## src/rtl/bnn_mlp_core.sv

```systemverilog
// Two-layer binary MLP core: XNOR-popcount neurons with threshold activation, an argmax class
// output, a two-stage valid pipeline and a drained, handshaked weight reload port.
module bnn_mlp_core #(
  parameter int IN_W  = 8,
  parameter int HID_N = 8,
  parameter int OUT_N = 4,
  parameter int LD_W  = 4,
  parameter int TH1   = IN_W / 2,
  parameter int TH2   = HID_N / 2,
  localparam int CW   = (OUT_N > 1) ? $clog2(OUT_N) : 1
) (
  input  logic              clk,
  input  logic              rst_n,
  input  logic              ena,
  input  logic              load_start,
  input  logic              load_valid,
  input  logic [LD_W-1:0]   load_data,
  output logic              load_ready,
  output logic              cfg_loaded,
  input  logic              in_valid,
  input  logic [IN_W-1:0]   in_data,
  output logic              in_ready,
  output logic              out_valid,
  output logic [OUT_N-1:0]  out_data,
  output logic [CW-1:0]     out_class
);

  localparam int HB     = HID_N * IN_W;
  localparam int NB     = HB + OUT_N * HID_N;
  localparam int NBEATS = NB / LD_W;
  localparam int PW     = (NBEATS > 1) ? $clog2(NBEATS) : 1;
  localparam int P1W    = $clog2(IN_W + 1);
  localparam int P2W    = $clog2(HID_N + 1);
  localparam logic [P1W-1:0] TH1_V = P1W'(TH1);
  localparam logic [P2W-1:0] TH2_V = P2W'(TH2);

  typedef enum logic [1:0] {S_RUN, S_DRAIN, S_LOAD} state_t;

  state_t             r_state;
  state_t             w_state_nxt;
  logic [NB-1:0]      r_w;
  logic [PW-1:0]      r_ptr;
  logic               r_cfg;
  logic               r_v1;
  logic [HID_N-1:0]   r_hid;
  logic               r_out_valid;
  logic [OUT_N-1:0]   r_out_data;
  logic [CW-1:0]      r_out_class;

  logic               w_beat;
  logic               w_last;
  logic [P1W-1:0]     w_pop1 [HID_N];
  logic [HID_N-1:0]   w_hid;
  logic [P2W-1:0]     w_pop2 [OUT_N];
  logic [P2W-1:0]     w_best;
  logic [OUT_N-1:0]   w_act;
  logic [CW-1:0]      w_cls;

  assign w_beat     = load_valid && load_ready;
  assign w_last     = (r_ptr == PW'(NBEATS - 1));
  assign cfg_loaded = r_cfg;
  assign out_valid  = r_out_valid;
  assign out_data   = r_out_data;
  assign out_class  = r_out_class;

  always_ff @(posedge clk or negedge rst_n) begin
    if (!rst_n) r_state <= S_RUN;
    else        r_state <= w_state_nxt;
  end

  // Reload waits in DRAIN until both pipeline stages are empty so no sample sees mixed weights.
  always_comb begin
    w_state_nxt = r_state;
    if (ena) begin
      case (r_state)
        S_RUN:   if (load_start) w_state_nxt = S_DRAIN;
        S_DRAIN: if (!r_v1 && !r_out_valid) w_state_nxt = S_LOAD;
        S_LOAD:  if (w_beat && w_last) w_state_nxt = S_RUN;
        default: w_state_nxt = S_RUN;
      endcase
    end
  end

  always_comb begin
    in_ready   = 1'b0;
    load_ready = 1'b0;
    case (r_state)
      S_RUN:   in_ready   = ena;
      S_LOAD:  load_ready = ena;
      default: ;
    endcase
  end

  always_comb begin
    w_hid = '0;
    for (int h = 0; h < HID_N; h++) begin
      w_pop1[h] = '0;
      for (int i = 0; i < IN_W; i++)
        w_pop1[h] = w_pop1[h] + P1W'(in_data[i] ~^ r_w[h*IN_W + i]);
      w_hid[h] = (w_pop1[h] >= TH1_V);
    end
  end

  always_comb begin
    for (int o = 0; o < OUT_N; o++) begin
      w_pop2[o] = '0;
      for (int j = 0; j < HID_N; j++)
        w_pop2[o] = w_pop2[o] + P2W'(r_hid[j] ~^ r_w[HB + o*HID_N + j]);
    end
  end

  // Strict greater-than keeps the lowest index on ties.
  always_comb begin
    w_act  = '0;
    w_cls  = '0;
    w_best = '0;
    for (int o = 0; o < OUT_N; o++) begin
      w_act[o] = (w_pop2[o] >= TH2_V);
      if (w_pop2[o] > w_best) begin
        w_best = w_pop2[o];
        w_cls  = CW'(o);
      end
    end
  end

  // Stage 1: hidden activations, data only
  always_ff @(posedge clk) begin
    if (ena && in_valid && in_ready) r_hid <= w_hid;
  end

  // Stage 1 valid, stage 2 result and weight loading
  always_ff @(posedge clk or negedge rst_n) begin
    if (!rst_n) begin
      r_w         <= '0;
      r_ptr       <= '0;
      r_cfg       <= 1'b0;
      r_v1        <= 1'b0;
      r_out_valid <= 1'b0;
      r_out_data  <= '0;
      r_out_class <= '0;
    end else if (ena) begin
      r_v1        <= in_valid && in_ready;
      r_out_valid <= r_v1;
      if (r_v1) begin
        r_out_data  <= w_act;
        r_out_class <= w_cls;
      end
      if (w_beat) begin
        r_w[int'(r_ptr)*LD_W +: LD_W] <= load_data;
        if (w_last) begin
          r_ptr <= '0;
          r_cfg <= 1'b1;
        end else begin
          r_ptr <= r_ptr + PW'(1);
        end
      end
    end
  end

endmodule

```

## config.mk

```make
export PLATFORM = ihp-sg13g2
export DESIGN_NAME = bnn_mlp_core
export DESIGN_NICKNAME = d
export VERILOG_FILES = /design/src/rtl/bnn_mlp_core.sv
export SDC_FILE = /design/constraint.sdc
export NUM_CORES = 1
export LEC_CHECK = 0
export BUFFER_PORTS_ARGS = -buffer_cell sg13g2_buf_4
export CAP_MARGIN = 20
export CORE_AREA = 18 18 195 163
export DETAILED_ROUTE_END_ITERATION = 8
export DIE_AREA = 0 0 213 181
export PLACE_DENSITY = 0.81
export SETUP_SLACK_MARGIN = 0.1
export SLEW_MARGIN = 25
export SYNTH_ARGS = -nofsm -noshare
export SYNTH_HDL_FRONTEND = slang
export SYNTH_SLANG_ARGS = --single-unit
```

## constraint.sdc

```tcl
create_clock -name clk -period 7.07 [get_ports clk]
set_clock_uncertainty 0.05 [all_clocks]
set_input_delay 0.707 -clock clk [delete_from_list [all_inputs] [get_ports clk]]
set_output_delay 0.707 -clock clk [all_outputs]
set_load 0.005 [all_outputs]
```

After elaboration in Yosys (flattened, before gate mapping)
Index checks and enable logic that the tools add are counted.
{"block": "totals", "input_bits": 18, "reg_bits": 120, "output_inout_bits": 10, "word_cells": 242}
{"block": "classes", "shift": 2, "n_lt_le_gt_ge": 16, "reduce_logical": 13, "n_bitwise": 96, "n_eq_ne": 6, "add_sub_neg": 86, "muxes": 14}
{"op": "$xnor 1x1->4", "count": 96}
{"op": "$add 4x4->4", "count": 84}
{"op": "$bwmux 96", "count": 1}
{"op": "$shift 4x33->96 const A", "count": 1}
{"op": "$shiftx 4x33->96", "count": 1}
{"op": "$ge 4x3->1 const B", "count": 12}
{"op": "$neg 7->33", "count": 1}
{"op": "$gt 4x4->1", "count": 3}
{"op": "$mux 4", "count": 3}
{"op": "$mux 2", "count": 5}
{"op": "$logic_and 1x1->1", "count": 6}
{"op": "$ne 2x2->1 const B", "count": 3}
{"op": "$pmux 2 s3", "count": 1}
{"op": "$add 5x1->5 const B", "count": 1}
{"op": "$eq 5x5->1 const B", "count": 1}
{"op": "$mux 5", "count": 1}
{"op": "$gt 4x1->1 const B", "count": 1}
{"op": "$reduce_and 2->1", "count": 2}
{"op": "$reduce_and 4->1", "count": 1}
{"op": "$mux 1", "count": 3}
{"op": "$reduce_and 3->1", "count": 1}
{"op": "$eq 2x1->1 const B", "count": 1}
{"op": "$eq 2x2->1 const B", "count": 1}
{"op": "$logic_not 1->1", "count": 2}
{"op": "$logic_not 2->1", "count": 1}

Logic depth before layout (Yosys ltp)
Gate-level depths: netlist of run 1.
{"block": "depth", "depth_word": 16, "mapped_depth": 20}

Worst setup path after synthesis of run 1
Ideal clock, no wire load.
{"block": "synth_timing", "path_type": "reg2reg", "startpoint": "register r_hid[1]", "endpoint": "register r_out_class[0], in the netlist out_class[0]", "setup_slack_ps": 4387, "period_less_slack_ps": 2683, "t_arrival_ps": 2507, "setup_ps": 127, "path_stages_with_launch": 21, "cell_sequence": "dfrbpq_1 buf_8 xnor2_1 xnor2_1 buf_4 xnor2_1 xnor2_1 a221oi_1 a221oi_1 xnor2_1 o21ai_1 a21o_1 nand3b_1 mux2_2 or3_1 a21o_1 a22oi_1 buf_4 o21ai_1 a22oi_1 a22oi_1"}
{"block": "synth_between", "elab_chain_cells": 16}
{"item": "from (decl)", "line": "45", "source": "logic [HID_N-1:0] r_hid;"}
{"item": "from (signal assigned)", "line": "128", "source": "if (ena && in_valid && in_ready) r_hid <= w_hid;"}
{"item": "$xnor 1x1->4", "line": "108", "source": "w_pop2[o] = w_pop2[o] + P2W'(r_hid[j] ~^ r_w[HB + o*HID_N + j]);"}
{"item": "$add 4x4->4 (7 in a row)", "line": "108"}
{"item": "$gt 4x1->1", "line": "119", "source": "if (w_pop2[o] > w_best) begin"}
{"item": "$mux 4", "line": "119"}
{"item": "$gt 4x4->1", "line": "119"}
{"item": "$mux 4", "line": "119"}
{"item": "$gt 4x4->1", "line": "119"}
{"item": "$mux 4", "line": "119"}
{"item": "$gt 4x4->1", "line": "119"}
{"item": "$mux 2 (*)", "line": "119"}
{"item": "to (signal assigned)", "line": "146", "source": "r_out_class <= w_cls;"}
{"item": "to (decl)", "line": "48", "source": "logic [CW-1:0] r_out_class;"}
Every way passes the cells marked *; elsewhere a longest branch is shown, timed or not.
A chain may end at the register's enable or synchronous reset.

Final worst setup path of run 1
{"block": "layout_timing", "startpoint": "register r_hid[3]", "endpoint": "register r_out_class[0], in the netlist out_class[0]"}
{"block": "layout_between", "elab_chain_cells": 14}
{"item": "$xnor 1x1->4", "line": "108"}
{"item": "$add 4x4->4 (5 in a row)", "line": "108"}
{"item": "$gt 4x1->1", "line": "119"}
{"item": "$mux 4", "line": "119"}
{"item": "$gt 4x4->1", "line": "119"}
{"item": "$mux 4", "line": "119"}
{"item": "$gt 4x4->1", "line": "119"}
{"item": "$mux 4", "line": "119"}
{"item": "$gt 4x4->1", "line": "119"}
{"item": "$mux 2 (*)", "line": "119"}
Marked as above.

==> reports/metrics.cfg, run 1 <==
[worst_setup_path]
r2r-end = out_class[0]
crit_type = reg2reg
endpoint_kind = register
critPathLaunchType = register
critPathArrivalTime_ns = 3.59
critPathRequiredTime_ns = 7.27
critPathLaunch = r_hid[3]
r2r_setup_slack_ns = 3.68
critical_path.max_fanout = 7
r2r_start = r_hid[3]
reg2reg_depth = 17
crit_end = out_class[0]

[sta]
clock.fmax_mhz = 295
hold_violations = 0
slew-limit-headroom_pct = 70.0
drv_slew = 0
worst_pin_slew_ns = 0.752
period_needed_ns = 3.39
tns_ns = 0
grt_setup_unrepaired = false
setup_viol = 0
fin_crit_sh_pct = 48.0
whs_ns = 0.233
drv_fanout = 1

[grt]
grt_pass1_vias = 6433
grt_max_degree = 17
antenna_found_initial = 0
grt_overflow = 0
grt_pass1_wl_um = 43800
groute.usage.overall_pct = 9.84

[logic_synthesis]
syn-instance-count = 895
ys_ff_latch = 120
yosys_warnings = 1
syn_area_sq_um = 14900
synth_seq_area_share_pct = 39.6
yosysUniqueCellTypes = 33
ys.flop_type = dfrbpq_1
syn_area_per_cell_sq_um = 16.6

[pwr]
vdd_drop_max_mv = 2.49
power_switching_uw = 1300
pwr-share-clk_pct = 25.6
p_seq_share_pct = 30.7
p_total_uw = 3720
p_per_area_nw_per_um2 = 224
sw_frac_of_total_pct = 35.1
p_leak_uw = 0.675
comb_power_share_pct = 43.8
intPower_uw = 2410

[status]
violations = fanout limit
status = finished, violations left

[min_path]
min_path_type = reg2reg
hold_depth = 1

[routing]
viasPerCell = 6.43
dr.pass1.iters = 5
routedWlPerCell_um = 28.5
ant_nets = 0
drt_wl_total_um = 27700
drcViolationCount = 0
num_vias = 6240
first_iter_violations = 390

[clock_tree]
cts.htree.levels = 5
hold_buffers = 0
numCtsBuffers = 49
clock_latency_ns = 0.37
cts_sinks = 120
clk_path_buf_depth = 3
ctsResizeCount = 0
cts_root_buffer = buf_8
path_clk_slew_ns = 0.03
cts_tree = done
postCtsSetupBuffers = 0

[finish]
layout.cells.non_filler = 971
num-fill-cells = 1162
syn2layout_area_growth_pct = 11.9
diodes = 0
nets = 983
drive_gt1_share_pct = 9.06
utilization_pct = 65.5

[placed_design]
gp_congestion = 0.453
port_buffers = 27
hpwlAfterDp_um = 20100
place_inst = 914

[floorplan]
die_height_um = 181
io_pins = 28
core_region_area_sq_um = 25400
initial_utilization_pct = 58.5
dieArea_sq_um = 38600
rows = 38
n_tap_cell = 0
die_w_um = 213

[flow_run]
maxCapViolCount = 0

metrics by stage:
stage	cell area (sq um)	setup WS, ns
after global routing	16600	3.50
after CTS	16600	3.72
final	16600	3.68
after floorplan	14900	4.39
after detailed placement	15100	3.75
after global placement	15100	3.96
worst min-delay path by stage:
| stage | to | from |
|---|---|---|
| global route | cfg_loaded | cfg_loaded |
| finish | cfg_loaded | cfg_loaded |
| detailed placement | out_data[0] | out_data[0] |
| global placement | out_data[2] | out_data[2] |
| floorplan | out_data[2] | out_data[2] |
| CTS | cfg_loaded | cfg_loaded |
power by group through the flow:
stage / clock network (uW) / logic (uW) / registers [uW]
2_1_floorplan: 0 / 1420 / 1100
3_3_place_gp: 0 / 1550 / 1140
3_5_place_dp: 0 / 1580 / 1150
4_1_cts: 950 / 1600 / 1140
5_1_grt: 986 / 1790 / 1150
6_report: 950 / 1630 / 1140
cells in the final DEF (no fill, tap or decap), drive strengths merged, types with 6 or more instances in the layout:
| master | instances |
|---|---|
| xnor2 | 137 |
| dfrbpq | 120 |
| buf | 113 |
| mux2 | 94 |
| xor2 | 92 |
| nand2 | 88 |
| nor2 | 72 |
| o21ai | 61 |
| inv | 36 |
| a21oi | 30 |
| a22oi | 25 |
| and2 | 25 |
| a21o | 12 |
| nor2b | 11 |
| nand2b | 11 |
| tiehi | 8 |
| a221oi | 7 |
| or2 | 7 |
| nor3 | 7 |
| nand3 | 6 |
synth_stat cells (12+ instances only):
cell type	number	share of area, %
nor2_1	71	3.5
xor2_1	92	9.0
a22oi_1	25	1.8
dfrbpq_1	120	40
nand2_1	85	4.2
a21o_1	12	1.0
a21oi_1	30	1.8
inv_1	28	1.0
o21ai_1	61	3.7
and2_1	24	1.5
xnor2_1	137	13
buf_1	41	2.0
mux2_1	91	11
cell type report:
class | instances | area [sq um] | share of cell area (%)
Clock buffer | 49 | 1500 | 9.05
Clock inverter | 8 | 43.5 | 0.262
Inverter | 28 | 152 | 0.917
Multi-Input combinational cell | 694 | 8320 | 50.1
Sequential cell | 120 | 5880 | 35.4
Tie cell | 8 | 58.1 | 0.349
Timing Repair Buffer | 64 | 660 | 3.97
layer usage:
metal | track usage (%) | wire (um) | share of wire, % | up-vias
Metal5 | 0 | 7 | 0.025 | -
Metal4 | 0.250 | 1030 | 3.7 | 2
Metal3 | 16.2 | 12700 | 46 | 169
Metal2 | 23.6 | 13900 | 50 | 2885
Metal1 | - | - | - | 3184
cell families after synthesis:
group	count (synthesis)	synth area share [%]
xor+xnor	229	22.4
simple gates	236	13.0
other cells	1	0.0489
compound gates	135	9.10
flops	120	39.6
mux	94	11.5
buf+inv	80	4.35
critical path, cell delays in order, from the launching register on:
cell	delay, ns
dfrbpq_1	0.30
xnor2_1	0.17
xnor2_1	0.34
xnor2_1	0.32
xnor2_1	0.23
a221oi_1	0.12
a221oi_1	0.20
xnor2_1	0.15
o21ai_1	0.16
a21o_1	0.14
nand3b_1	0.14
mux2_2	0.20
or3_1	0.15
a21o_1	0.11
a22oi_1	0.19
o21ai_1	0.14
a22oi_1	0.11
a22oi_1	0.06
sequential cells by signal, summed over array words and instances, names as in the netlist:
signal,count
r_w,96
r_hid,8
r_ptr,5
out_data,4
out_class,2
r_state,2
cfg_loaded,1
out_valid,1
r_v1,1
Note: power is estimated with default switching activity, not from simulation.
==> run 2, diff against run 1 <==
--- a/config.mk
+++ b/config.mk
@@ -7,10 +7,10 @@
 export LEC_CHECK = 0
 export BUFFER_PORTS_ARGS = -buffer_cell sg13g2_buf_4
 export CAP_MARGIN = 20
-export CORE_AREA = 18 18 195 163
+export CORE_AREA = 18 18 200 167
 export DETAILED_ROUTE_END_ITERATION = 8
-export DIE_AREA = 0 0 213 181
-export PLACE_DENSITY = 0.81
+export DIE_AREA = 0 0 218 185
+export PLACE_DENSITY = 0.8
 export SETUP_SLACK_MARGIN = 0.1
 export SLEW_MARGIN = 25
 export SYNTH_ARGS = -nofsm -noshare
==> constraint.sdc (replaced) <==
create_clock -name clk -period 2.8 [get_ports clk]
set_clock_uncertainty 0.05 [all_clocks]
set_input_delay 0.28 -clock clk [delete_from_list [all_inputs] [get_ports clk]]
set_output_delay 0.28 -clock clk [all_outputs]
set_load 0.005 [all_outputs]
==> run 2 against run 1 <==
Effect of this change: the run ends with fanout limit, setup timing unresolved; via count up 4.1%; first-iteration DRC count up 12%; largest power group unchanged; total power grew to 2.9 times the previous value; die area up 4.6%; critical path depth is 8 higher; maximum frequency rose by 18%; sequential power grew 150%; critical path type unchanged.
==> reports/metrics.cfg, run 2 (synthesized netlist as in run 1, its figures left out) <==
[floorplan]
io_pins = 28  ; unchanged
rows = 39  ; +2.6%
n_tap_cell = 0  ; unchanged
die_w_um = 218  ; +2.3%
die_height_um = 185  ; +2.2%
dieArea_sq_um = 40300  ; +4.6%
initial_utilization_pct = 55.5  ; -3.0 points
core_region_area_sq_um = 26700  ; +5.4%

[worst_setup_path]
reg2reg_depth = 25  ; +8
crit_type = reg2reg
critPathLaunchType = register
endpoint_kind = register
cpMaxStageDelayCell = xnor2_1
critical_path.max_fanout = 3  ; -4
worst-path-buf-inv = 13  ; +13
critPathMostFrequentCell = buf_1
path_depth = 25  ; +8
critPathArrivalTime_ns = 3.08  ; -0.51 ns
path_delay_family = buffers and inverters
cp_slowest_stage_delay_ns = 0.20  ; -0.14 ns
critPathRequiredTime_ns = 3.00  ; -4.27 ns

[clock_tree]
clock_latency_ns = 0.37  ; about the same
cts.htree.levels = 5  ; unchanged
path_clk_slew_ns = 0.03  ; about the same
numCtsBuffers = 49  ; unchanged
cts_sinks = 120  ; unchanged
hold_buffers = 0  ; unchanged
cts_root_buffer = buf_8
cts_tree = done
clk_path_buf_depth = 3  ; unchanged

[placed_design]
gp_congestion = 0.471  ; +4.1%
place_area_sq_um = 15200  ; +1.0%
port_buffers = 27  ; unchanged
hpwlAfterDp_um = 20600  ; +2.5%

[sta]
postLayoutSetupSlackWorst_ns = -0.0762  ; -3.75 ns
slew-limit-headroom_pct = 84.9  ; +15 points
setup_viol = 2  ; +2
worst_pin_slew_ns = 0.380  ; -0.372 ns
drv_slew = 0  ; unchanged
whs_ns = 0.0437  ; -0.190 ns
fin_crit_sh_pct = 103  ; +55 points
grt_setup_unrepaired = true
clock.fmax_mhz = 348  ; +18%
period_needed_ns = 2.88  ; -0.518 ns
hold_violations = 0  ; unchanged
drv_fanout = 1  ; unchanged

[finish]
top_register = r_w
utilization_pct = 63.8  ; -1.7 points
fin_area_sq_um = 17100  ; +2.7%
syn2layout_area_growth_pct = 14.9
diodes = 0  ; unchanged
final_common_cell = xnor2_1
num-fill-cells = 1251  ; +7.7%
nets = 1038  ; +5.6%
largest_reg_flops = 96  ; unchanged
drive_gt1_share_pct = 10.6  ; +1.6 points
mostFrequentLayoutCells = xnor2_1 (137), dfrbpq_1 (112), xor2_1 (92)
reg.largest.list = r_w (96), r_hid (8), r_ptr (5)

[pwr]
vdd_drop_max_mv = 11.1  ; +350%
p_per_area_nw_per_um2 = 621  ; +180%
p_leak_uw = 0.737  ; +9.1%

[status]
violations = fanout limit, setup timing
status = finished, violations left

[grt]
grt_pass1_vias = 6498  ; +1.0%
antenna_found_initial = 0  ; unchanged
grt_overflow = 0  ; unchanged
groute.usage.overall_pct = 9.63  ; -0.21 points
grt_pass1_wl_um = 44600  ; +1.7%
grt_max_degree = 17  ; unchanged

[routing]
dr.pass1.iters = 5  ; unchanged
ant_nets = 0  ; unchanged
num_vias = 6493  ; +4.1%
drt_wl_total_um = 28600  ; +3.4%
viasPerCell = 6.33  ; -1.5%
drcViolationCount = 0  ; unchanged
routedWlPerCell_um = 27.9  ; -2.1%
first_iter_violations = 435  ; +12%

[flow_run]
maxCapViolCount = 0  ; unchanged

[min_path]
hold_depth = 2  ; +1
min_path_type = in2reg

-- run 2: through the flow --
stage | total power (uW) | worst slack, ns | TNS (ns) | std cells
floorplan | 6360 | 0.117 | 0 | 902
global placement | 6940 | 0.0850 | 0 | 935
detailed placement | 7040 | -0.0508 | -0.0571 | 935
CTS | 10100 | 0.0872 | 0 | 1019
global route | 11200 | -0.275 | -0.471 | 1026
finish | 10600 | -0.0762 | -0.0921 | 1026
-- run 2: final timing paths --
check | from | endpoint | slack [ns]
max in group asynchronous | rst_n | r_w[31] | 1.86
worst min-delay path | ena | r_v1 | 0.04
worst max-delay path | r_hid[5] | out_class[0] | -0.08
min in group asynchronous | rst_n | r_state[0] | 0.08
worst max register to register | r_hid[5] | out_class[0] | -0.08
worst min register to register | out_data[2] | out_data[2] | 0.23
-- run 2: final cells by class --
class	instances	area [sq um]	area share (%)
Multi-Input combinational cell	694	8340	48.8
Inverter	28	152	0.893
Clock buffer	49	1500	8.81
Clock inverter	8	43.5	0.255
Sequential cell	120	5890	34.5
Timing Repair Buffer	119	1080	6.34
Tie cell	8	58.1	0.340
-- run 2: layer usage --
metal | global-route usage [%] | share of wire (%) | vias up | wire [um]
Metal3 | 15.7 | 45 | 210 | 13000
Metal2 | 23.4 | 50 | 2976 | 14300
Metal1 | - | - | 3303 | -
Metal4 | 0.348 | 4.5 | 4 | 1300
Metal5 | 0 | 0.13 | - | 38
-- run 2: power breakdown --
| part | internal [uW] | switching [uW] |
|---|---|---|
| registers | 2690 | 145 |
| clock network | 1700 | 706 |
| logic | 2470 | 2900 |
-- run 2: timing repair --
| item | 4_1_cts | 5_1_grt |
|---|---|---|
| pin swaps | 15 | 13 |
| resized for setup | 7 | 13 |
| setup buffers | 27 | 7 |
| setup endpoints to repair | 2 | 2 |
==> run 3, diff against run 2 <==
--- a/config.mk
+++ b/config.mk
@@ -11,6 +11,7 @@
 export DETAILED_ROUTE_END_ITERATION = 8
 export DIE_AREA = 0 0 218 185
 export PLACE_DENSITY = 0.8
+export RECOVER_POWER = 100
 export SETUP_SLACK_MARGIN = 0.1
 export SLEW_MARGIN = 25
 export SYNTH_ARGS = -nofsm -noshare
==> run 3 against run 2 <==
Effect of this change: the run still ends with fanout limit, setup timing unresolved; global-route usage is the same; non-clock buffer count is the same; via count shrank 0.48%; maximum frequency is essentially flat; first-iteration DRC count grew 3.9%; clock power is essentially flat; largest cell class unchanged; highest routed layer unchanged.
==> reports/metrics.cfg, run 3 (synthesized netlist as in run 1, its figures left out) <==
[grt]
antenna_found_initial = 0  ; unchanged
groute.usage.overall_pct = 9.63  ; unchanged
grt_overflow = 0  ; unchanged
grt_pass1_wl_um = 44600  ; unchanged
grt_pass1_vias = 6498  ; unchanged
grt_max_degree = 17  ; unchanged

[clock_tree]
clk_path_buf_depth = 3  ; unchanged
clock_latency_ns = 0.37  ; about the same
numCtsBuffers = 49  ; unchanged
hold_buffers = 0  ; unchanged
cts_root_buffer = buf_8
cts_sinks = 120  ; unchanged
cts.htree.levels = 5  ; unchanged
path_clk_slew_ns = 0.03  ; about the same
cts_tree = done

[worst_setup_path]
reg2reg_depth = 25  ; unchanged
r2r_setup_slack_ns = -0.08  ; about the same
critPathRequiredTime_ns = 3.00  ; about the same
endpoint_kind = register
critPathArrivalTime_ns = 3.08  ; about the same
r2r-end = out_class[0]
r2r_start = r_hid[5]
critical_path.max_fanout = 3  ; unchanged
crit_type = reg2reg
critPathLaunchType = register

[min_path]
hp-start = ena
hold_depth = 2  ; unchanged
min_path_type = in2reg
whs_endpoint = r_v1

[floorplan]
rows = 39  ; unchanged
initial_utilization_pct = 55.5  ; unchanged
die_w_um = 218  ; unchanged
die_height_um = 185  ; unchanged
dieArea_sq_um = 40300  ; unchanged
n_tap_cell = 0  ; unchanged
io_pins = 28  ; unchanged
core_region_area_sq_um = 26700  ; unchanged

[routing]
drcViolationCount = 0  ; unchanged
viasPerCell = 6.30  ; -0.48%
routedWlPerCell_um = 27.9  ; about the same
first_iter_violations = 452  ; +3.9%
dr.pass1.iters = 5  ; unchanged
ant_nets = 0  ; unchanged
drt_wl_total_um = 28700  ; about the same
num_vias = 6462  ; -0.48%

[finish]
utilization_pct = 63.8  ; about the same
mostFrequentLayoutCells = xnor2_1 (137), dfrbpq_1 (112), xor2_1 (92)
drive_gt1_share_pct = 9.45  ; -1.2 points
layout.cells.non_filler = 1026  ; unchanged
reg.largest.list = r_w (96), r_hid (8), r_ptr (5)
nets = 1038  ; unchanged
final_common_cell = xnor2_1
top_register = r_w
largest_reg_flops = 96  ; unchanged
syn2layout_area_growth_pct = 14.9  ; about the same
diodes = 0  ; unchanged

[pwr]
vdd_drop_max_mv = 11.1  ; about the same
p_per_area_nw_per_um2 = 621  ; about the same
p_leak_uw = 0.735  ; -0.21%

[sta]
whs_ns = 0.0429  ; -0.000792 ns
hold_violations = 0  ; unchanged
drv_slew = 0  ; unchanged
slew-limit-headroom_pct = 85.0  ; +0.11 points
period_needed_ns = 2.88  ; -0.000648 ns
postLayoutSetupSlackWorst_ns = -0.0755  ; +0.000648 ns
fin_crit_sh_pct = 103  ; about the same
grt_setup_unrepaired = true
clock.fmax_mhz = 348  ; about the same
worst_pin_slew_ns = 0.377  ; -0.00278 ns
setup_viol = 2  ; unchanged
drv_fanout = 1  ; unchanged

[flow_run]
maxCapViolCount = 0  ; unchanged

[status]
violations = fanout limit, setup timing
status = finished, violations left

[placed_design]
dpl_worst_slack_ns = -0.0508  ; unchanged
place_inst = 935  ; unchanged
hpwlAfterDp_um = 20600  ; unchanged
gp_congestion = 0.471  ; unchanged
port_buffers = 27  ; unchanged

run 3: changes by cell type in the layout (fill, tap and decap cells not counted):
cell,delta
buf_1,+1
buf_4,-12
dlygate4sd2_1,+11
run 3: cell type report:
cell class,count,area [sq um]
fillers,1252,9690
inverters,28,152
repair buffers,119,1070
tie cells,8,58.1
clock inverters,8,43.5
clock buffers,49,1500
flip-flops and latches,120,5890
multi-input cells,694,8340
run 3: per-layer routing:
layer	global-route usage, %	up-vias	share of wire, %	wire, um
Metal5	0	-	0.15	44
Metal4	0.348	8	5.5	1580
Metal3	15.7	240	45	13000
Metal2	23.4	2908	49	14000
Metal1	-	3306	-	-
run 3: worst max-delay path, stage by stage (launching register included):
cell      delay [ns]
dfrbpq_2        0.19
xnor2_1         0.13
xnor2_1         0.18
xnor2_1         0.20
xnor2_1         0.17
a221oi_1        0.13
a221oi_1        0.20
xnor2_1         0.12
o21ai_1         0.13
a21o_1          0.13
nand3b_1        0.11
buf_1           0.10
buf_1           0.07
buf_1           0.07
buf_1           0.07
buf_1           0.07
buf_1           0.07
buf_1           0.07
buf_2           0.08
buf_2           0.07
buf_2           0.07
buf_1           0.06
buf_1           0.06
buf_1           0.07
o21ai_1         0.04
a22oi_1         0.06
run 3: per-stage QoR:
stage	total power (uW)	TNS, ns	cell area, sq um
3_5_place_dp	7040	-0.0571	15200
4_1_cts	10100	0	17000
5_1_grt	11200	-0.471	17100
3_3_place_gp	6940	0	15200
2_1_floorplan	6360	0	14900
6_report	10600	-0.0901	17100
run 3: what timing repair did:
action                                 4_1_cts  5_1_grt
setup buffers                               27        7
setup endpoints to repair                    2        2
resized for setup                            7       13
endpoints found under the hold margin        0        0
pin swaps                                   15       13
gates cloned                                 0        0
run 3: worst max path at each step:
stage	start	endpoint	slack (ns)	depth (start not counted)
5_1_grt	r_w[70]	out_class[0]	-0.28	27
3_3_place_gp	r_hid[5]	out_class[0]	0.09	18
3_5_place_dp	r_w[70]	out_class[0]	-0.05	17
6_report	r_hid[5]	out_class[0]	-0.08	25
4_1_cts	r_hid[3]	out_class[0]	0.09	18
2_1_floorplan	r_hid[1]	out_class[0]	0.12	20
run 3: power breakdown:
| group | switching [uW] | internal, uW |
|---|---|---|
| registers | 141 | 2690 |
| clock network | 701 | 1700 |
| logic | 2910 | 2460 |
